Note: the PDK is modified. The flow below ran on ASAP7 with modified .lib files, in which the cells' delays, pin capacitances and power were randomly rescaled. The results are therefore not those of the original ASAP7. The other PDK files (.lef, .gds, wire RC) are unchanged.

## config.mk

```make
export PLATFORM = asap7
export DESIGN_NAME = truth_table_sweeper
export DESIGN_NICKNAME = d
export VERILOG_FILES = /design/src/rtl/truth_table_sweeper.sv
export SDC_FILE = /design/constraint.sdc
export NUM_CORES = 1
export LEC_CHECK = 0
export BC_NLDM_LIB_FILES = /design/modified/asap7sc7p5t_AO_RVT_FF_nldm_211120.lib /design/modified/asap7sc7p5t_INVBUF_RVT_FF_nldm_220122.lib /design/modified/asap7sc7p5t_OA_RVT_FF_nldm_211120.lib /design/modified/asap7sc7p5t_SIMPLE_RVT_FF_nldm_211120.lib /design/modified/asap7sc7p5t_SEQ_RVT_FF_nldm_220123.lib
export BUFFER_PORTS_ARGS = -buffer_cell BUFx2_ASAP7_75t_R
export CORE_ASPECT_RATIO = 2
export CORE_UTILIZATION = 53
export CORNER = BC
export CTS_BUF_LIST = BUFx4_ASAP7_75t_R
export CTS_CLUSTER_DIAMETER = 30
export DETAILED_ROUTE_END_ITERATION = 12
export PLACE_DENSITY_LB_ADDON = 0.25
export RECOVER_POWER = 100
export SYNTH_ARGS = -nofsm -noshare
export SYNTH_HDL_FRONTEND = slang
export SYNTH_SLANG_ARGS = --single-unit
```

## constraint.sdc

```tcl
# times in ps, capacitances in fF
create_clock -name clk -period 192 [get_ports clk]
set_input_delay 38.4 -clock clk [delete_from_list [all_inputs] [get_ports clk]]
set_output_delay 38.4 -clock clk [all_outputs]
set_load 2 [all_outputs]
```

## src/rtl/truth_table_sweeper.sv

```systemverilog
`default_nettype none
// ============================================================================
// Module      : truth_table_sweeper
// Description : Drives a/b/c through 000..111, samples y once per combination,
//               and compares the captured truth table against an expected one.
// Revision    : 1.0 - initial release
// ============================================================================
module truth_table_sweeper #(
    parameter int DWELL = 4
) (
    input  logic       clk,
    input  logic       rst_n,
    input  logic       start,
    input  logic [7:0] expected,
    input  logic       y,
    output logic       a,
    output logic       b,
    output logic       c,
    output logic       busy,
    output logic       done,
    output logic       pass,
    output logic [7:0] truth_table,
    output logic [7:0] mismatch
);

    localparam int              CW       = (DWELL > 1) ? $clog2(DWELL) : 1;
    localparam logic [CW-1:0]   CNT_LAST = CW'(DWELL - 1);

    localparam logic [1:0] S_IDLE  = 2'd0;
    localparam logic [1:0] S_DRIVE = 2'd1;
    localparam logic [1:0] S_DONE  = 2'd2;

    logic [1:0]    r_state;
    logic [2:0]    r_idx;
    logic [CW-1:0] r_cnt;
    logic [7:0]    r_expected;
    logic [7:0]    w_next_table;
    logic          w_accept;

    // Table including the sample taken this edge, so the final bit is part of the compare.
    always_comb begin
        w_next_table        = truth_table;
        w_next_table[r_idx] = y;
    end

    // The DONE exit edge also accepts a new start, giving back-to-back sweeps every 8*DWELL+1 cycles.
    assign w_accept = start && ((r_state == S_IDLE) || (r_state == S_DONE));

    assign busy = (r_state == S_DRIVE);
    assign done = (r_state == S_DONE);

    always_ff @(posedge clk or negedge rst_n) begin
        if (!rst_n) begin
            r_state     <= S_IDLE;
            r_idx       <= 3'd0;
            r_cnt       <= '0;
            r_expected  <= 8'h00;
            {a, b, c}   <= 3'b000;
            pass        <= 1'b0;
            truth_table <= 8'h00;
            mismatch    <= 8'h00;
        end else begin
            case (r_state)
                S_IDLE, S_DONE: begin
                    {a, b, c} <= 3'b000;
                    if (w_accept) begin
                        r_expected  <= expected;
                        truth_table <= 8'h00;
                        mismatch    <= 8'h00;
                        pass        <= 1'b0;
                        r_idx       <= 3'd0;
                        r_cnt       <= '0;
                        r_state     <= S_DRIVE;
                    end else begin
                        r_state     <= S_IDLE;
                    end
                end
                S_DRIVE: begin
                    if (r_cnt != CNT_LAST) begin
                        r_cnt <= r_cnt + 1'b1;
                    end else begin
                        truth_table <= w_next_table;
                        if (r_idx == 3'd7) begin
                            pass     <= (w_next_table == r_expected);
                            mismatch <= w_next_table ^ r_expected;
                            r_state  <= S_DONE;
                        end else begin
                            r_idx     <= r_idx + 3'd1;
                            {a, b, c} <= r_idx + 3'd1;
                            r_cnt     <= '0;
                        end
                    end
                end
                default: r_state <= S_IDLE;
            endcase
        end
    end

endmodule
`default_nettype wire

```

## asap7_excerpts/config.mk

```make
# From asap7/config.mk (excerpt)
# The design's config.mk overrides what is set with ?=.
export DONT_USE_CELLS          = *x1p*_ASAP7* *xp*_ASAP7*
export DONT_USE_CELLS          += SDF* ICG*
export IO_PLACER_H             ?= M4
export IO_PLACER_V             ?= M5
export PLACE_DENSITY ?= 0.60
export MIN_ROUTING_LAYER       ?= M2
export MIN_CLK_ROUTING_LAYER   ?= M4
export MAX_ROUTING_LAYER       ?= M7
```

## asap7_excerpts/tech.lef

```lef
# From asap7/lef/asap7_tech_1x_201209.lef (excerpt)
LAYER M2
  TYPE ROUTING ;
  DIRECTION HORIZONTAL ;
  WIDTH 0.018 ;
  PITCH 0.045 0.036 ;
END M2
LAYER M3
  TYPE ROUTING ;
  DIRECTION VERTICAL ;
  PITCH 0.036 ;
  WIDTH 0.018 ;
END M3
LAYER M4
  TYPE ROUTING ;
  DIRECTION HORIZONTAL ;
  PITCH 0.048 ;
  WIDTH 0.024 ;
END M4
LAYER M5
  TYPE ROUTING ;
  DIRECTION VERTICAL ;
  PITCH 0.048 ;
  WIDTH 0.024 ;
END M5
LAYER M6
  TYPE ROUTING ;
  DIRECTION HORIZONTAL ;
  PITCH 0.064 ;
  WIDTH 0.032 ;
END M6
LAYER M7
  TYPE ROUTING ;
  DIRECTION VERTICAL ;
  PITCH 0.064 ;
  WIDTH 0.032 ;
  TYPE ROUTING ;
  DIRECTION VERTICAL ;
END M7
# From asap7/lef/asap7sc7p5t_28_R_1x_220121a.lef (excerpt)
SITE asap7sc7p5t
  CLASS CORE ;
  SIZE 0.054 BY 0.270 ;
END asap7sc7p5t
```

## asap7_excerpts/setRC.tcl

```tcl
# From asap7/setRC.tcl (excerpt)
# kohm/um and fF/um, for estimates until the routed wires are extracted.
set_layer_rc -layer M2 -resistance 4.62311E-02 -capacitance 1.84542E-01
set_layer_rc -layer M3 -resistance 3.63251E-02 -capacitance 1.53955E-01
set_layer_rc -layer M4 -resistance 2.03083E-02 -capacitance 1.89434E-01
set_layer_rc -layer M5 -resistance 1.93005E-02 -capacitance 1.71593E-01
set_layer_rc -layer M6 -resistance 1.18619E-02 -capacitance 1.76146E-01
set_layer_rc -layer M7 -resistance 1.25311E-02 -capacitance 1.47030E-01
set_wire_rc -signal -resistance 3.23151E-02 -capacitance 1.73323E-01
set_wire_rc -clock -resistance 5.13971E-02 -capacitance 1.44549E-01
```

## asap7_excerpts/modified/cells.lib

```liberty
/* modified .lib (not the original values) */
/* Excerpt of the modified library that the flow read. It holds, for a selection of cell families,
   the type with the most total area after synthesis. It also covers part of the worst setup path
   after synthesis. Delay tables are given for some arcs of that path, cut to the rows and columns
   near its slews and loads. Where several tables fit an arc's edges, the slowest sets its delay;
   tables that set no delay on this path are left out. The other tables are samples, cut to their
   first index points. All files have the units and conditions of the first. Everything else is left
   out. */
/* /design/modified/asap7sc7p5t_AO_RVT_FF_nldm_211120.lib (modified) */
library (asap7sc7p5t_AO_RVT_FF_nldm_211120) {
  delay_model : table_lookup;
  capacitive_load_unit (1,ff);
  leakage_power_unit : "1pW";
  time_unit : "1ps";
  voltage_unit : "1V";
  nom_voltage : 0.77;
  lu_table_template (delay_template_7x7_x1) {
    variable_1 : input_net_transition;
    variable_2 : total_output_net_capacitance;
  }
  power_lut_template (power_template_7x7_x1) {
    variable_1 : input_transition_time;
    variable_2 : total_output_net_capacitance;
  }
  cell (AO21x1_ASAP7_75t_R) {
    area : 0.08748;
    leakage_power () {
      value : 105.799;
    }
    pin (Y) {
      direction : output;
      function : "(A1 * A2) + (B)";
      timing () {
        related_pin : "B";
        timing_sense : positive_unate;
        timing_type : combinational;
        when : "(!A1 * A2)";
        cell_rise (delay_template_7x7_x1) {
          index_1 ("10, 20");
          index_2 ("0.72, 1.44");
          values ( \
            "10.5303, 12.4052", \
            "12.4184, 14.3321" \
          );
        }
      }
      internal_power () {
        related_pin : "B";
        when : "(!A1 * !A2)";
        rise_power (power_template_7x7_x1) {
          index_1 ("5, 10, 20");
          index_2 ("0.72, 1.44, 2.88");
          values ( \
            "0.210511, 0.220415, 0.229003", \
            "0.200404, 0.208553, 0.217442", \
            "0.194485, 0.201872, 0.21126" \
          );
        }
      }
    }
    pin (A1) {
      direction : input;
      capacitance : 0.601408;
    }
    pin (A2) {
      direction : input;
      capacitance : 0.615148;
    }
    pin (B) {
      direction : input;
      capacitance : 0.615429;
    }
  }
}
/* /design/modified/asap7sc7p5t_INVBUF_RVT_FF_nldm_220122.lib (modified) */
library (asap7sc7p5t_INVBUF_RVT_FF_nldm_211120) {
  lu_table_template (delay_template_7x7_x1) {
    variable_1 : input_net_transition;
    variable_2 : total_output_net_capacitance;
  }
  power_lut_template (power_template_7x7_x1) {
    variable_1 : input_transition_time;
    variable_2 : total_output_net_capacitance;
  }
  cell (BUFx2_ASAP7_75t_R) {
    area : 0.0729;
    leakage_power () {
      value : 165.259;
    }
    pin (Y) {
      direction : output;
      function : "A";
      timing () {
        related_pin : "A";
        timing_sense : positive_unate;
        timing_type : combinational;
        cell_rise (delay_template_7x7_x1) {
          index_1 ("10, 20");
          index_2 ("1.44, 2.88, 5.76, 11.52");
          values ( \
            "14.2312, 16.5151, 20.5776, 28.2587", \
            "16.9366, 19.2062, 23.2585, 30.9384" \
          );
        }
      }
    }
    pin (A) {
      direction : input;
      capacitance : 0.646287;
    }
  }
  cell (BUFx3_ASAP7_75t_R) {
    area : 0.08748;
    pin (Y) {
      direction : output;
      function : "A";
      timing () {
        related_pin : "A";
        timing_sense : positive_unate;
        timing_type : combinational;
        cell_rise (delay_template_7x7_x1) {
          index_1 ("20, 40");
          index_2 ("5.76, 11.52");
          values ( \
            "20.1905, 25.4019", \
            "23.8199, 29.1227" \
          );
        }
      }
    }
    pin (A) {
      direction : input;
      capacitance : 0.776735;
    }
  }
  cell (INVx1_ASAP7_75t_R) {
    area : 0.04374;
    leakage_power () {
      value : 38.4871;
    }
    pin (Y) {
      direction : output;
      function : "!A";
      timing () {
        related_pin : "A";
        timing_sense : negative_unate;
        timing_type : combinational;
        cell_rise (delay_template_7x7_x1) {
          index_1 ("10, 20, 40");
          index_2 ("2.88, 5.76, 11.52");
          values ( \
            "9.56703, 15.3427, 26.8048", \
            "12.2165, 17.9952, 29.4209", \
            "16.2949, 23.2625, 34.8693" \
          );
        }
      }
      internal_power () {
        related_pin : "A";
        rise_power (power_template_7x7_x1) {
          index_1 ("5, 10, 20");
          index_2 ("0.72, 1.44, 2.88");
          values ( \
            "0.154553, 0.159175, 0.162968", \
            "0.148808, 0.15159, 0.154405", \
            "0.150815, 0.151902, 0.152808" \
          );
        }
      }
    }
    pin (A) {
      direction : input;
      capacitance : 0.587996;
    }
  }
}
/* /design/modified/asap7sc7p5t_OA_RVT_FF_nldm_211120.lib (modified) */
library (asap7sc7p5t_OA_RVT_FF_nldm_211120) {
  lu_table_template (delay_template_7x7_x1) {
    variable_1 : input_net_transition;
    variable_2 : total_output_net_capacitance;
  }
  cell (OAI22x1_ASAP7_75t_R) {
    area : 0.1458;
    leakage_power () {
      value : 232.951;
    }
    pin (Y) {
      direction : output;
      function : "(!A1 * !A2) + (!B1 * !B2)";
      timing () {
        related_pin : "A1";
        timing_sense : negative_unate;
        timing_type : combinational;
        cell_rise (delay_template_7x7_x1) {
          index_1 ("5, 10");
          index_2 ("0.72, 1.44, 2.88");
          values ( \
            "6.52493, 8.26842, 11.6304", \
            "7.48851, 9.22689, 12.6301" \
          );
        }
      }
    }
    pin (A1) {
      direction : input;
      capacitance : 1.28147;
    }
    pin (A2) {
      direction : input;
      capacitance : 1.42865;
    }
    pin (B1) {
      direction : input;
      capacitance : 1.1817;
    }
    pin (B2) {
      direction : input;
      capacitance : 1.33671;
    }
  }
}
/* /design/modified/asap7sc7p5t_SIMPLE_RVT_FF_nldm_211120.lib (modified) */
library (asap7sc7p5t_SIMPLE_RVT_FF_nldm_250407) {
  lu_table_template (delay_template_7x7) {
    variable_1 : input_net_transition;
    variable_2 : total_output_net_capacitance;
  }
  cell (AND3x1_ASAP7_75t_R) {
    area : 0.08748;
    cell_leakage_power : 101.882;
    leakage_power () {
      value : 101.882;
    }
    pin (Y) {
      direction : output;
      function : "(A * B * C)";
      timing () {
        related_pin : "C";
        timing_sense : positive_unate;
        timing_type : combinational;
        cell_rise (delay_template_7x7) {
          index_1 ("10, 20");
          index_2 ("0.72, 1.44");
          values ( \
            "21.3648, 24.4852", \
            "22.8031, 25.9339" \
          );
        }
      }
    }
    pin (A) {
      direction : input;
      capacitance : 0.594523;
    }
    pin (B) {
      direction : input;
      capacitance : 0.557327;
    }
    pin (C) {
      direction : input;
      capacitance : 0.587329;
    }
  }
  cell (AND3x2_ASAP7_75t_R) {
    area : 0.10206;
    pin (Y) {
      direction : output;
      function : "(A * B * C)";
      timing () {
        related_pin : "A";
        timing_sense : positive_unate;
        timing_type : combinational;
        cell_rise (delay_template_7x7) {
          index_1 ("20, 40");
          index_2 ("2.88, 5.76");
          values ( \
            "32.1312, 37.9487", \
            "37.5071, 43.4406" \
          );
        }
      }
    }
    pin (A) {
      direction : input;
      capacitance : 0.595255;
    }
    pin (B) {
      direction : input;
      capacitance : 0.557225;
    }
    pin (C) {
      direction : input;
      capacitance : 0.587421;
    }
  }
  cell (NAND2x1_ASAP7_75t_R) {
    area : 0.08748;
    cell_leakage_power : 97.8506;
    leakage_power () {
      value : 97.8506;
    }
    pin (Y) {
      direction : output;
      function : "(!A) + (!B)";
      timing () {
        related_pin : "A";
        timing_sense : negative_unate;
        timing_type : combinational;
        cell_rise (delay_template_7x7) {
          index_1 ("5, 10, 20");
          index_2 ("0.72, 1.44");
          values ( \
            "7.67739, 9.65963", \
            "9.30004, 11.2941", \
            "12.1714, 14.544" \
          );
        }
      }
    }
    pin (A) {
      direction : input;
      capacitance : 1.20846;
    }
    pin (B) {
      direction : input;
      capacitance : 1.21022;
    }
  }
  cell (NOR2x1_ASAP7_75t_R) {
    area : 0.08748;
    cell_leakage_power : 66.057;
    leakage_power () {
      value : 66.057;
    }
    pin (Y) {
      direction : output;
      function : "(!A * !B)";
      timing () {
        related_pin : "A";
        timing_sense : negative_unate;
        timing_type : combinational;
        cell_rise (delay_template_7x7) {
          index_1 ("5, 10");
          index_2 ("0.72, 1.44");
          values ( \
            "6.24663, 7.9858", \
            "7.36866, 9.16334" \
          );
        }
      }
    }
    pin (A) {
      direction : input;
      capacitance : 0.99139;
    }
    pin (B) {
      direction : input;
      capacitance : 1.00481;
    }
  }
  cell (OR3x1_ASAP7_75t_R) {
    area : 0.08748;
    cell_leakage_power : 98.289;
    leakage_power () {
      value : 98.289;
    }
    pin (Y) {
      direction : output;
      function : "(A) + (B) + (C)";
      timing () {
        related_pin : "A";
        timing_sense : positive_unate;
        timing_type : combinational;
        cell_rise (delay_template_7x7) {
          index_1 ("5, 10, 20");
          index_2 ("0.72, 1.44, 2.88");
          values ( \
            "10.5847, 12.7901, 16.9237", \
            "12.0757, 14.2839, 18.4256", \
            "14.1124, 16.3524, 20.5508" \
          );
        }
      }
    }
    pin (A) {
      direction : input;
      capacitance : 0.764823;
    }
    pin (B) {
      direction : input;
      capacitance : 0.717429;
    }
    pin (C) {
      direction : input;
      capacitance : 0.756134;
    }
  }
  cell (TIEHIx1_ASAP7_75t_R) {
    area : 0.04374;
    cell_leakage_power : 2.18806;
    leakage_power () {
      value : 2.18806;
    }
    pin (H) {
      direction : output;
      function : "1";
    }
  }
  cell (XOR2x2_ASAP7_75t_R) {
    area : 0.16038;
    cell_leakage_power : 358.024;
    leakage_power () {
      value : 358.024;
    }
    pin (Y) {
      direction : output;
      function : "(A * !B) + (!A * B)";
      timing () {
        related_pin : "A";
        timing_sense : non_unate;
        timing_type : combinational;
        cell_rise (delay_template_7x7) {
          index_1 ("5, 10");
          index_2 ("1.44, 2.88, 5.76");
          values ( \
            "16.4296, 18.2684, 21.3985", \
            "17.4733, 19.315, 22.4444" \
          );
        }
      }
    }
    pin (A) {
      direction : input;
      capacitance : 1.00578;
    }
    pin (B) {
      direction : input;
      capacitance : 1.09256;
    }
  }
}
/* /design/modified/asap7sc7p5t_SEQ_RVT_FF_nldm_220123.lib (modified) */
library (asap7sc7p5t_SEQ_RVT_FF_nldm_220123) {
  lu_table_template (delay_template_7x7) {
    variable_1 : input_net_transition;
    variable_2 : total_output_net_capacitance;
  }
  power_lut_template (passive_power_template_7x1) {
    variable_1 : input_transition_time;
  }
  cell (DFFASRHQNx1_ASAP7_75t_R) {
    area : 0.37908;
    leakage_power () {
      value : 394.689;
    }
    pin (QN) {
      direction : output;
      function : "IQN";
      timing () {
        related_pin : "CLK";
        timing_sense : non_unate;
        timing_type : rising_edge;
        cell_fall (delay_template_7x7) {
          index_1 ("5, 10");
          index_2 ("2.88, 5.76");
          values ( \
            "46.289, 55.826", \
            "47.8116, 57.3457" \
          );
        }
      }
    }
    pin (CLK) {
      direction : input;
      capacitance : 0.618877;
      internal_power () {
        when : "(!D * !RESETN * !SETN * !QN)";
        rise_power (passive_power_template_7x1) {
          index_1 ("5, 10, 20");
          values ( \
            "0.38802, 0.382406, 0.376968" \
          );
        }
      }
    }
    pin (D) {
      direction : input;
      capacitance : 0.766818;
    }
    pin (RESETN) {
      direction : input;
      capacitance : 0.987578;
    }
    pin (SETN) {
      direction : input;
      capacitance : 1.43229;
    }
    ff (IQN,IQNN) {
      clear : "!SETN";
      clocked_on : "CLK";
      next_state : "!D";
      preset : "!RESETN";
    }
  }
}
```

Results with the modified .lib:
After elaboration in Yosys (flattened, before gate mapping)
Index checks and enable logic that the tools add are counted.

operators by class
  add/subtract/negate cells = 2
  $mul = 0
  div/mod/pow operators = 0
  order comparisons = 2
  equality and inequality tests = 10
  shift-type cells = 0
  muxes and demuxes = 34
  bitwise gates (word level) = 1
  reduce and logical (&&, ||, !) cells = 13

operators by type and width
  cell                 count
  $mux 8               4
  $pmux 8 s2           2
  $mux 1               11
  $mux 2               5
  $mux 3               3
  $reduce_and 3->1     3
  $bwmux 8             1
  $eq 8x8->1           1
  $ne 2x2->1 const B   4
  $pmux 1 s2           4
  $pmux 2 s2           2
  $reduce_and 4->1     2
  $xor 8x8->8          1
  $pmux 3 s2           1
  $lt 3x4->1 const B   1
  $reduce_and 2->1     2
  $add 3x1->3 const B  1
  $demux 1 s3          1
  $eq 3x3->1 const B   1
  $ge 3x1->1 const B   1
  $ne 3x3->1 const B   1
  $add 2x1->2 const B  1
  $eq 2x1->1 const B   1
  $eq 2x2->1 const B   1
  6 further kinds      7

word-level totals
  register bits = 35
  bits in latches = 0
  bits in writable memories = 0
  bits in read-only memories = 0
  input bits = 12
  output and inout port bits = 22
  word-level logic and storage cells = 72
  memories kept = 0

Depth between registers and ports, before layout
  depth after elaboration = 9
  mapped depth = 7
  gate-level depth less buffers = 7

Least setup slack after synthesis
OpenSTA, ideal clock, no wires.

  path kind = register -> register
  start point = reg r_state[0]
  end point = reg r_idx[1]
  setup time = 14.6 ps
  data arrival time = 175.1 ps
  required time = 177.4 ps
  setup slack = 2.3 ps
  stages on the path, launching flop included = 7
  path buffers = 2
  period minus slack after synthesis = 189.7 ps
  cells stage by stage = DFFASRHQNx1 > INVx1 > AND3x2 > BUFx3 > BUFx2 > AND3x1 > AO21x1

between the ends
  longest elaborated chain between the ends = 5
  elaborated cells between the ends (all ways) = 12
  those cells by class = eq/ne (5); mux (1); reduce/logical (6)

RTL lines
  item                                                  line    source
  start, declared                                       33      logic [1:0] r_state;
  start signal, assigned                                54      r_state <= S_IDLE;
  start signal, assigned                                73      r_state <= S_DRIVE;
  start signal, assigned                                75      r_state <= S_IDLE;
  $eq 2x2->1 / $logic_not 2->1 (equally long branches)  47, 63
  $logic_or 1x1->1                                      47      assign w_accept = start && ((r_state == S_IDLE) || (r_state == S_DONE));
  $logic_and 1x1->1                                     47
  $ne 2x2->1 (no source line)                           n/a
  $reduce_and 4->1 (no source line)                     n/a
  end signal, assigned                                  88      r_idx <= r_idx + 3'd1;
  end, declared                                         34      logic [2:0] r_idx;

Several ways; a longest one is shown, not always the timed one.
A chain may end at the register's enable or synchronous reset.

Worst setup path in the final report
  start point = reg r_idx[0]
  end point = reg pass

between the ends
  longest elaborated chain between the ends = 9
  elaborated cells between the ends (all ways) = 13
  those cells by class = order compare (2); eq/ne (3); mux (6); reduce/logical (2)

RTL lines
  item                                                                   line  source
  $lt 3x4->1 (not written as such) / $ge 3x1->1 (equally long branches)  43    w_next_table[r_idx] = y;
  $logic_and 1x1->1 (not written as such)                                43
  $mux 1 (not written as such)                                           43
  $demux 1 s3                                                            43
  $bwmux 8                                                               43
  $eq 8x8->1                                                             84    pass <= (w_next_table == r_expected);
  $mux 1                                                                 83    if (r_idx == 3'd7) begin
  $mux 1                                                                 79    if (r_cnt != CNT_LAST) begin
  $pmux 1 s2                                                             63    case (r_state)
  end signal, assigned                                                   84
  end, declared                                                          21    output logic pass,

Several ways; a longest one is shown, not always the timed one. The select of a mux whose other input is x is not followed.

Use of the excerpt's cells after synthesis
instances and area
  library cell      count  area (µm²)
  DFFASRHQNx1       35     13.268
  AO21x1            25     2.187
  INVx1             37     1.618
  NAND2x1           13     1.137
  OAI22x1           7      1.021
  AND3x1            11     0.962
  NOR2x1            8      0.700
  OR3x1             8      0.700
  BUFx2             7      0.510
  XOR2x2            2      0.321
  AND3x2            1      0.102
  BUFx3             1      0.087
  TIEHIx1           1      0.044
  other types (21)  63     7.800
  all cells         219    30.458

Worst setup path after synthesis, arc by arc
OpenSTA, ideal clock, no wires.

launch
  path kind = register -> register
  launch clock arrival = 0.0 ps

arc by arc
  library cell  pins     transitions  slew at the input (ps)  load (fF)  cell delay (ps)  arrival at the output (ps)
  DFFASRHQNx1   CLK->QN  rise->fall   0.0                     4.44       49.9             49.9
  INVx1         A->Y     fall->rise   33.9                    3.33       16.1             66.0
  AND3x2        A->Y     rise->rise   20.7                    3.78       34.2             100.2
  BUFx3         A->Y     rise->rise   21.0                    6.45       21.0             121.1
  BUFx2         A->Y     rise->rise   16.1                    5.03       21.2             142.3
  AND3x1        C->Y     rise->rise   17.8                    0.61       22.0             164.3
  AO21x1        B->Y     rise->rise   10.6                    0.77       10.8             175.1

end of the path
  data arrival time = 175.1 ps
  required time = 177.4 ps
  setup slack = 2.3 ps

Results with the modified .lib:
==> metrics.cfg <==
[outcome]
outcome = complete, but fails checks
violations = setup timing

[logic_synthesis]
ys_seq_area_frac = 0.436
ys_ff_latch = 35
yosysTopAreaCell = DFFASRHQNx1
avgSynthCellArea_um2 = 0.139
syn_inst = 219
ys_types = 34
yosys-top-cells-area = DFFASRHQNx1 44%, AO21x1 7.2%, INVx1 5.3%
synth_top_area_share = 0.436
yosysWarnings = 1
syn-cell-area_um2 = 30.5

[sta]
finalSetupViolCount = 1
fin_ws_ps = -3.61
whs_ps = 7.28
rsz0062_at_grt = yes
final_max_slew_viol_count = 0
period_share = 1.02
slew_headroom = 0.587
worst_slew_pin_slew_ps = 132
finalSetupTns_ps = -3.61
post-route-min-period_ps = 196
fmax_mhz = 5110
finalHoldViolCount = 0
skew_ps = 2.80

[clock_network]
clk_latency_ps = 42
clk_pin_slew_ps = 16
cts-root-buf = BUFx4
htreeDepth = 2
cts_made_buffers = 5
cts_buffer_depth = 2
tritoncts = done
cts_sinks = 35

[cells_and_area]
fill_cells = 324
fin_area_um2 = 40.2
fin_util = 0.721
antenna_cells = 0
seq_area_um2 = 13.3
multi_input_area_um2 = 14.4
layout-drive-gt1-share = 0.349
area_growth_pct = 31.9
nNetsFinal = 332

[detailed_routing]
drtIter0Drc = 52
postRouteWirelength_um = 676
viasPerCell = 6.04
drc = 0
first_pass_iters = 2
wl_per_cell_um = 1.69
final_antenna_net_count = 0
vias = 2409

[grt]
first_global_vias = 2279
grt_max_degree = 36
grt_use_total = 0.0901
grt_pass1_wl_mm = 1.04
grt-ovfl-total = 0

[worst_setup_path]
cp_cell_sequence = BUFx6f > AND4x1 > AO21x1 > XOR2x2 > AND5x2 > AO32x2
critPathMaxStageDelay_ps = 52
worstSetupPathType = register to register
cp-start-kind = register
worstPathRequired_ps = 221
cp_max_fo = 5
crit_arrival_ps = 225
worst_setup_path_end_kind = register
cp_slowest_cell = DFFASRHQNx1

[floorplanning]
start_util = 0.547
io-pin-count = 34
rows = 39
die_w_um = 7.36
dieArea_um2 = 93.6
core_area_um2 = 55.7
die_y_um = 12.7

[power_and_ir_drop]
p_clk_frac = 0.098
p_switching_w = 0.000713
pwr-share-seq = 0.255
irDropWorstVdd_v = 0.0197
p_sw_frac = 0.364
combPwrFrac = 0.647
finalPower_w = 0.00196
leakagePower_nw = 36.5
power_density_nw_per_um2 = 48800
internal_power_w = 0.00125

[place]
hpwl_um = 518
place_congestion = 0.527
io_buffer_count = 33
post_dp_cell_area_um2 = 38.1

[job]
cap_viol_max_count = 0

[min_path]
hold_class = primary input to register

repair_timing:
action / CTS / global route
resized for setup: 1 / 8
endpoints found under the setup margin: 1 / 5
pin swaps: 2 / 12
gates cloned: 0 / 1
setup buffers: 1 / 9
hold buffers: 0 / 0
cells in the final DEF, fill, tap and decap left out:
cell type	n
BUFx12f	1
OA21x2	1
OR5x1	1
BUFx2	33
OAI22x1	7
AND5x2	1
BUFx6f	6
AO31x2	2
AND4x1	1
OAI21x1	3
DFFASRHQNx1	35
AO32x2	1
AOI211x1	2
NAND2x2	1
NOR3x2	1
NOR3x1	1
OR3x1	8
BUFx4	5
INVx1	38
OR2x2	5
AND2x4	1
OA211x2	7
AND3x1	11
AND5x1	4
NOR2x1	8
AND2x2	8
AO21x1	25
XOR2x2	2
BUFx3	32
NAND3x1	3
AND3x2	1
TIEHIx1	35
INVx2	2
NAND2x1	13
AO32x1	9
INVx3	1
OR4x1	5
XNOR2x2	1
cell families (layout without fill, tap and decap cells):
family                 count (synthesis)  in the layout  synth area share
other                                  1             35           0.00144
buffers and inverters                 50            118            0.0977
AND/OR/NAND/NOR                       73             73             0.237
AO/OA/AOI/OAI                         57             57             0.213
XOR/XNOR                               3              3            0.0158
flip-flops                            35             35             0.436
metrics by stage:
step,worst slack (ps),std cells
floorplan,2.33,253
global placement,2.69,380
detailed placement,0.844,380
CTS,-0.573,389
global route,-6.56,399
finish,-3.61,399
final timing paths:
path,start,to,slack [ps],cells past startpoint
max,r_idx[0],pass,-4,6
min,expected[7],r_expected[7],7,2
max reg2reg,r_idx[0],pass,-4,6
min reg2reg,a,a,37,1
max in group asynchronous,rst_n,r_state[0],147,1
min in group asynchronous,rst_n,truth_table[0],18,1
power groups by stage:
stage	Combinational, W	Clock, W	Sequential [W]
2_1_floorplan	0.000900	0	0.000504
3_3_place_gp	0.00114	0	0.000504
3_5_place_dp	0.00115	0	0.000506
4_1_cts	0.00117	0.000195	0.000498
5_1_grt	0.00131	0.000203	0.000506
6_report	0.00127	0.000192	0.000500
sequential cells by signal, indices dropped and copies added, names as in the netlist:
register     cells
r_idx            3
c                1
pass             1
mismatch         8
truth_table      8
r_cnt            2
r_expected       8
a                1
r_state          2
b                1
metal layers:
metal / GRT usage / wire length, um
M7: 0 / 0
M2: 0.157 / 187
M5: 0.0332 / 24
M3: 0.213 / 406
M6: 0 / 0
M4: 0.0288 / 57
synth_stat cells:
cell type	n
INVx1	37
DFFASRHQNx1	35
AO21x1	25
NAND2x1	13
AND3x1	11
AND2x2	9
AO32x1	9
NOR2x1	8
OR3x1	8
BUFx2	7
OA211x2	7
OAI22x1	7
AND5x1	5
OR2x2	5
OR4x1	5
BUFx6f	3
NAND3x1	3
OAI21x1	3
AO31x2	2
AOI211x1	2
XOR2x2	2
AND3x2	1
AND4x1	1
AO32x2	1
BUFx12f	1
BUFx3	1
INVx2	1
NAND2x2	1
NOR3x1	1
NOR3x2	1
OA21x2	1
OR5x1	1
TIEHIx1	1
XNOR2x2	1
cell type report:
cell class                      count  area share
Clock buffer                        5      0.0127
Clock inverter                      3     0.00399
Inverter                           38      0.0421
Multi-Input combinational cell    133       0.358
Sequential cell                    35       0.330
Tap cell                           78      0.0566
Tie cell                           35      0.0381
Timing Repair Buffer               72       0.158
worst max-delay path, delay by kind of cell (launching register included):
kind                      cells  cell delay [ps]
AOI/OAI and AO/OA             2               33
DFF                           1               52
buffers and inverters         1               19
xor gates and xnor gates      1               18
and+or+nand+nor               2               60
Power figures use the tool's default switching activity.
